==> src/rtl/sort9_stream.sv <==
// Streaming 9-element sorter: an 11-stage odd-even transposition network with a valid/ready handshake.
// Optional macro SORT9_STREAM_STATS_EN adds a 16-bit out_count of completed output handshakes.
module sort9_stream #(
   parameter int W       = 8,
   parameter int SIGNED  = 0,
   parameter int DESCEND = 0
) (
   input  logic             clk,
   input  logic             rst_n,
   input  logic             in_valid,
   output logic             in_ready,
   input  logic [9*W-1:0]   in_data,
   output logic             out_valid,
   input  logic             out_ready,
   output logic [9*W-1:0]   out_sorted,
   output logic [W-1:0]     out_median,
   output logic [W-1:0]     out_min,
`ifdef SORT9_STREAM_STATS_EN
   output logic [15:0]      out_count,
`endif
   output logic [W-1:0]     out_max
);

   localparam int STAGES = 11;
   localparam int N      = 9;

   logic             en;
   logic [W-1:0]     stage_q [STAGES][N];
   logic             stage_v [STAGES];
   logic [W-1:0]     net_in  [STAGES][N];
   logic [W-1:0]     net_out [STAGES][N];
   logic [W-1:0]     med_q;
   logic [W-1:0]     min_q;
   logic [W-1:0]     max_q;

   // True when a must be placed after b in the output order.
   function automatic logic out_of_order(input logic [W-1:0] a, input logic [W-1:0] b);
      logic gt_ab;
      logic gt_ba;
      if (SIGNED != 0) begin
         gt_ab = $signed(a) > $signed(b);
         gt_ba = $signed(b) > $signed(a);
      end else begin
         gt_ab = a > b;
         gt_ba = b > a;
      end
      return (DESCEND != 0) ? gt_ba : gt_ab;
   endfunction

   assign en        = !out_valid || out_ready;
   assign in_ready  = en;
   assign out_valid = stage_v[STAGES-1];

   // Even stages compare pairs (0,1),(2,3).. and odd stages (1,2),(3,4)..;
   // nine rounds fully sort nine elements, the last two rounds are no-ops on sorted data.
   for (genvar s = 0; s < STAGES; s++) begin : g_stage
      for (genvar k = 0; k < N; k++) begin : g_elem
         if (s == 0) begin : g_src_in
            assign net_in[s][k] = in_data[k*W +: W];
         end else begin : g_src_q
            assign net_in[s][k] = stage_q[s-1][k];
         end

         if (k >= (s % 2) && ((k - (s % 2)) % 2) == 0 && k < N-1) begin : g_lo
            assign net_out[s][k] = out_of_order(net_in[s][k], net_in[s][k+1])
                                 ? net_in[s][k+1] : net_in[s][k];
         end else if (k >= (s % 2) + 1 && ((k - (s % 2) - 1) % 2) == 0) begin : g_hi
            assign net_out[s][k] = out_of_order(net_in[s][k-1], net_in[s][k])
                                 ? net_in[s][k-1] : net_in[s][k];
         end else begin : g_pass
            assign net_out[s][k] = net_in[s][k];
         end
      end
   end

   // Whole pipeline advances together on en; min/median/max are taken from the
   // final stage's network outputs so they land in the same cycle as out_sorted.
   always_ff @(posedge clk or negedge rst_n) begin
      if (!rst_n) begin
         for (int s = 0; s < STAGES; s++) begin
            stage_v[s] <= 1'b0;
            for (int k = 0; k < N; k++) begin
               stage_q[s][k] <= '0;
            end
         end
         med_q <= '0;
         min_q <= '0;
         max_q <= '0;
      end else if (en) begin
         stage_v[0] <= in_valid;
         for (int s = 1; s < STAGES; s++) begin
            stage_v[s] <= stage_v[s-1];
         end
         for (int s = 0; s < STAGES; s++) begin
            for (int k = 0; k < N; k++) begin
               stage_q[s][k] <= net_out[s][k];
            end
         end
         med_q <= net_out[STAGES-1][4];
         min_q <= (DESCEND != 0) ? net_out[STAGES-1][N-1] : net_out[STAGES-1][0];
         max_q <= (DESCEND != 0) ? net_out[STAGES-1][0]   : net_out[STAGES-1][N-1];
      end
   end

   always_comb begin
      out_sorted = '0;
      for (int k = 0; k < N; k++) begin
         out_sorted[k*W +: W] = stage_q[STAGES-1][k];
      end
   end

   assign out_median = med_q;
   assign out_min    = min_q;
   assign out_max    = max_q;

`ifdef SORT9_STREAM_STATS_EN
   logic [15:0] count_q;

   // Counts completed output handshakes, wrapping naturally at 16 bits.
   always_ff @(posedge clk or negedge rst_n) begin
      if (!rst_n) begin
         count_q <= '0;
      end else if (out_valid && out_ready) begin
         count_q <= count_q + 16'd1;
      end
   end

   assign out_count = count_q;
`endif

endmodule

==> config.mk <==
export PLATFORM = ihp-sg13g2
export DESIGN_NAME = sort9_stream
export DESIGN_NICKNAME = d
export VERILOG_FILES = /design/src/rtl/sort9_stream.sv
export SDC_FILE = /design/constraint.sdc
export NUM_CORES = 2
export LEC_CHECK = 0
export BUFFER_PORTS_ARGS = -buffer_cell sg13g2_buf_2
export CORE_MARGIN = 24
export CORE_UTILIZATION = 40
export DETAILED_ROUTE_END_ITERATION = 12
export PLACE_DENSITY = 0.67
export SETUP_SLACK_MARGIN = 0.2
export SLEW_MARGIN = 40
export SYNTH_ARGS = -nofsm -noshare
export SYNTH_HDL_FRONTEND = slang
export SYNTH_SLANG_ARGS = --single-unit
==> constraint.sdc <==
create_clock -name clk -period 1.53 [get_ports clk]
set_clock_uncertainty 0.1 [all_clocks]
set_input_delay 0.2295 -clock clk [delete_from_list [all_inputs] [get_ports clk]]
set_output_delay 0.2295 -clock clk [all_outputs]
set_load 0.005 [all_outputs]
* Yosys cells after proc, flatten, opt, wreduce, memory -nomap -nowiden *
Index checks and enable logic that the tools add are counted.

word-level totals
  register bits = 803
  bits in latches = 0
  memory bits (writable) = 0
  memory bits (read-only) = 0
  input port bits = 76
  output and inout port bits = 98
  word-level logic and storage cells = 244
  memories kept = 0

cells by class
  add/sub/neg operators = 0
  multiply operators = 0
  divide/modulo/power cells = 0
  order comparisons = 44
  eq/ne operators = 0
  shift-type cells = 0
  muxes and demuxes = 88
  bitwise gates (word level) = 0
  reductions and logical operators = 2

operators with widths
  operator          count
  $mux 8            88
  $gt 8x8->1        44
  $logic_not 1->1   1
  $logic_or 1x1->1  1

* Depth between registers and ports, before layout *
  word-level depth = 2
  gate-level depth with buffers = 11
  mapped depth without buffers = 8

* Worst setup path before layout *
OpenSTA, ideal clock, no wires.

  path type = input port to flip-flop
  start point = input port in_data[35]
  end point = register stage_q, in the netlist net_in[678]
  library setup time = 0.122 ns
  data arrival time = 1.346 ns
  required time = 1.308 ns
  path slack = -0.038 ns
  cell stages on the path = 11
  buffers on the path = 3
  cell sequence = buf_1 -> xnor2_1 -> and4_1 -> nand3_1 -> nand4_1 -> o21ai_1 -> a22oi_1 -> buf_2 -> buf_2 -> mux2_1 -> mux2_1

between the ends
  word-level cells in the longest chain between the ends = 2

ends and longest elaborated chain
  element                         line  RTL
  start: declaration              12    input logic [9*W-1:0] in_data,
  $gt 8x8->1                      44    gt_ab = a > b;
  $mux 8                          69    ? net_in[s][k-1] : net_in[s][k];
  end signal: indexed assignment  96    stage_q[s][k] <= net_out[s][k];
  end: declaration                28    logic [W-1:0] stage_q [STAGES][N];

Every way passes these cells.
A chain may end at the register's enable or synchronous reset.

* Final worst setup path *
  start point = register stage_q, in the netlist net_in[619]
  end point = register stage_q, in the netlist net_in[556]

between the ends
  word-level cells in the longest chain between the ends = 2

ends and longest elaborated chain
  element     line  RTL
  $gt 8x8->1  44
  $mux 8      66    ? net_in[s][k+1] : net_in[s][k];

Every way passes these cells.

==> results_dict.tcl <==
set metrics [dict create \
    run_status "complete, but fails checks" \
    violations "max-fanout violations, negative setup slack" \
    postLayoutCoreUtil 0.474 \
    cellLeakagePower_nw 7760 \
    xor_xnor_portion_of_the_synthesized_cell_area 0.0230 \
    initialDrtViolationCount 1972 \
    critical_path.endpoint_type "flip-flop" \
    tritoncts "done" \
    gr-usage-all-layers 0.0768 \
    drt-vias-per-instance 6.40 \
    cts_made_buffers 118 \
    syn_nets 5088 \
    dieArea_um2 261000 \
    vias_in_the_first_global_route 36711 \
    start_kind "flip-flop" \
    synth-compound-area-share 0.103 \
    antenna_violations_before_repair 0 \
    detailed_place.area_um2 89100 \
    design.portCount 174 \
    synth_cell_type_count 38 \
    finalHoldViolations 0 \
    placeable_core_region_um2 212000 \
    hpwlAfterDp_um 122000 \
    footprint_of_the_multi_input_gates_um2 38800 \
    number_of_maximum_capacitance_constraint_violations 0 \
    largest_family_of_logic_cells_by_synthesized_area "multiplexers" \
    chipWidth_um 511 \
    holdCritPathClass "input port to async pin" \
    number_of_buffer_cells_added_on_primary_ports 173 \
    pin_count_of_the_biggest_net_entering_global_routing 17 \
    cp.arrival_ps 1720 \
    fanout_violations 1 \
    clkLatencyLatePin_ps 360 \
    synth_to_final_area_change_pct 17.0 \
    post_route_cells_drive_above_1_share 0.176 \
    worst-slew-pin-transition_ps 291 \
    design.final.nets 5769 \
    synth-warning-count 1 \
    syn_area_per_cell_um2 17.1 \
    critical_path_peak_fanout 8 \
    post_drt_wl_per_cell_um 28.3 \
    globalRouteOverflowTotal 0 \
    synth.ff_latch_count 803 \
    drt-total-wl_um 161000 \
    share_comb_of_total_power 0.446 \
    antenna-diode-count 0 \
    reg2reg_depth 9 \
    placement_rows 121 \
    syn_inst_count 5012 \
    design_area_um2 100000 \
    clkTransAtPathRegs_ps 20 \
    cts_num_sinks 803 \
    count_of_h_tree_levels_built_during_cts 4 \
    power.density_cell_area_nw_per_um2 1220 \
    filler_cell_count 11778 \
    grt_setup_unrepaired "true" \
    p_int_mw 87.7 \
    finalWorstPathRequiredPeriod_ps 1590 \
    routed-wl-metal4_um 5740 \
    yosys.area_share.simple 0.110 \
    worst_ep_required_time_ps 1660 \
    fin_setup_tns_ps -1250 \
    yosysSeqAreaShare 0.459 \
    switching_power_share_of_the_total 0.284 \
    first_pass_iters 5 \
    clock_share_of_power 0.151 \
    gpl.final_weighted_congestion 0.528 \
    reg_area_um2 39700 \
    metal2_wirelength_um 84300 \
    drcViolationCount 0 \
    clock_tree.buffer_depth 3 \
    post_synth_mux_area_share 0.207 \
    postRouteAntennaNets 0 \
    floorplan.tapcells 0 \
    slew-limit-headroom 0.884 \
    worstSetupPathType "flip-flop to flip-flop" \
    switchingPower_mw 34.8 \
    vdd_ir_drop_max_mv 21.7 \
    timing.final.ws_setup_ps -58.3 \
    max_frequency_mhz 630 \
    setup-violations-final 43 \
    cts-root-buf "buf_16" \
    metal3_length_um 71000 \
    route.vias.total 36507 \
    die_h_um 511 \
    floorplan.initialDensity 0.405 \
    sequentialPowerShare 0.402 \
    first_pass_grt_wire_length_um 247000 \
    postSynth.topFlopCell "dfrbpq_1" \
    post_synth_instance_area_um2 85700 \
    timing.final.max_slew_violations 0 \
    timing.final.crit_share 1.04 \
]
==> power groups by stage <==
| stage | Sequential [mW] | Clock [mW] | Combinational [mW] |
|---|---|---|---|
| after floorplan | 44.7 | 0 | 43.7 |
| after global placement | 49.1 | 0 | 47.5 |
| after detailed placement | 49.3 | 0 | 48.4 |
| after CTS | 49.2 | 18.7 | 52.2 |
| after global routing | 50.3 | 19.5 | 59.2 |
| final | 49.3 | 18.5 | 54.7 |
==> timing repair <==
item,in CTS,in global routing
resized for setup,332,208
endpoints found under the hold margin,50,19
setup buffers,142,62
setup endpoints to repair,677,660
pin swaps,144,154
hold buffers,57,20
==> cells by family (layout without fill, tap and decap cells) <==
| group | count (synthesis) | in the layout |
|---|---|---|
| buffers and inverters | 1147 | 1838 |
| AND/OR/NAND/NOR | 1095 | 1095 |
| multiplexers | 978 | 978 |
| AO/OA/AOI/OAI | 853 | 853 |
| XOR/XNOR | 136 | 136 |
| flip-flops | 803 | 803 |
==> flip-flops by register name (all words and copies together), names as in the netlist <==
register,count
out_min,8
net_in,720
out_max,8
out_sorted,48
out_median,8
out_valid,1
stage_v,10
==> cell usage in the layout, fill, tap and decap left out, types with 29 or more instances in the layout <==
cell type / instances
nor2b_1: 54
nor3_1: 90
xor2_1: 86
dlygate4sd3_1: 77
nand2b_1: 162
nand4_1: 32
and2_1: 30
nand2_2: 36
buf_2: 342
dfrbpq_2: 172
buf_16: 147
a21oi_1: 131
a22oi_1: 90
xnor2_1: 50
o21ai_1: 443
buf_4: 59
nand3_1: 66
buf_8: 104
nor2_1: 177
buf_1: 770
mux2_1: 973
or2_1: 29
nor3_2: 35
dfrbpq_1: 631
a221oi_1: 149
inv_1: 310
nand2_1: 262
==> cell type report <==
type                       instances  share of cell area
multi-input combinational       3062               0.387
clock buffer                     130              0.0588
inverter                         339              0.0192
timing repair buffer            1369               0.140
sequential                       803               0.395
==> metal layers <==
metal	global-route usage	part of all wire	vias up
Metal3	0.124	0.44	949
Metal4	0.00165	0.036	5
Metal2	0.187	0.52	16635
Metal1	-	-	18918
Metal5	0	0.000099	-
==> synthesized netlist by cell type (4+ instances only) <==
cell type	instances	share of area
buf_4	20	0.0034
xor2_1	86	0.015
or2_1	30	0.0032
buf_1	610	0.052
nor2_1	193	0.016
nor3_1	124	0.013
mux2_1	978	0.21
buf_8	16	0.0044
o21ai_1	443	0.047
a22oi_1	90	0.011
nand3_1	66	0.0070
and3_1	4	0.00059
xnor2_1	50	0.0085
a21oi_1	145	0.015
nand4_1	32	0.0041
nor2b_1	63	0.0067
nand2b_1	171	0.018
nor4_1	25	0.0032
nand3b_1	27	0.0040
and2_1	30	0.0032
a21o_1	25	0.0037
a221oi_1	149	0.025
nor4_2	4	0.0010
and4_1	20	0.0034
dfrbpq_1	803	0.46
nand2_1	297	0.025
buf_2	162	0.017
inv_1	337	0.021
==> per-stage QoR <==
stage                     power, mW  instances  setup slack, ps  hold WS [ps]
final                           123       5703            -58.3          87.0
after global routing            129       5703             -181        0.0572
after CTS                       120       5621            -29.1          1.21
after detailed placement       97.6       5292             -139           171
after global placement         96.6       5289            -87.5           171
after floorplan                88.4       5012            -11.9           162
==> worst paths after layout <==
kind,endpoint,startpoint,slack [ps]
setup reg to reg,net_in[556]$_DFFE_PN0P_,net_in[619]$_DFFE_PN0P_,-60
hold / removal,net_in[239]$_DFFE_PN0P_,rst_n,90
min in group clk,net_in[704]$_DFFE_PN0P_,in_data[8],90
hold reg to reg,net_in[358]$_DFFE_PN0P_,net_in[430]$_DFFE_PN0P_,180
max in group asynchronous,net_in[282]$_DFFE_PN0P_,rst_n,710
setup / recovery,net_in[556]$_DFFE_PN0P_,net_in[619]$_DFFE_PN0P_,-60
==> worst max-delay path: stages, from the launching register on <==
cell and delay [ps]:
dfrbpq_2 180, xnor2_1 90, and3_2 150, nand4_1 150, nor2_2 100, nor4_2 50, a221oi_1 170, buf_4 180
mux2_1 170, mux2_1 110
Power figures use the tool's default switching activity.
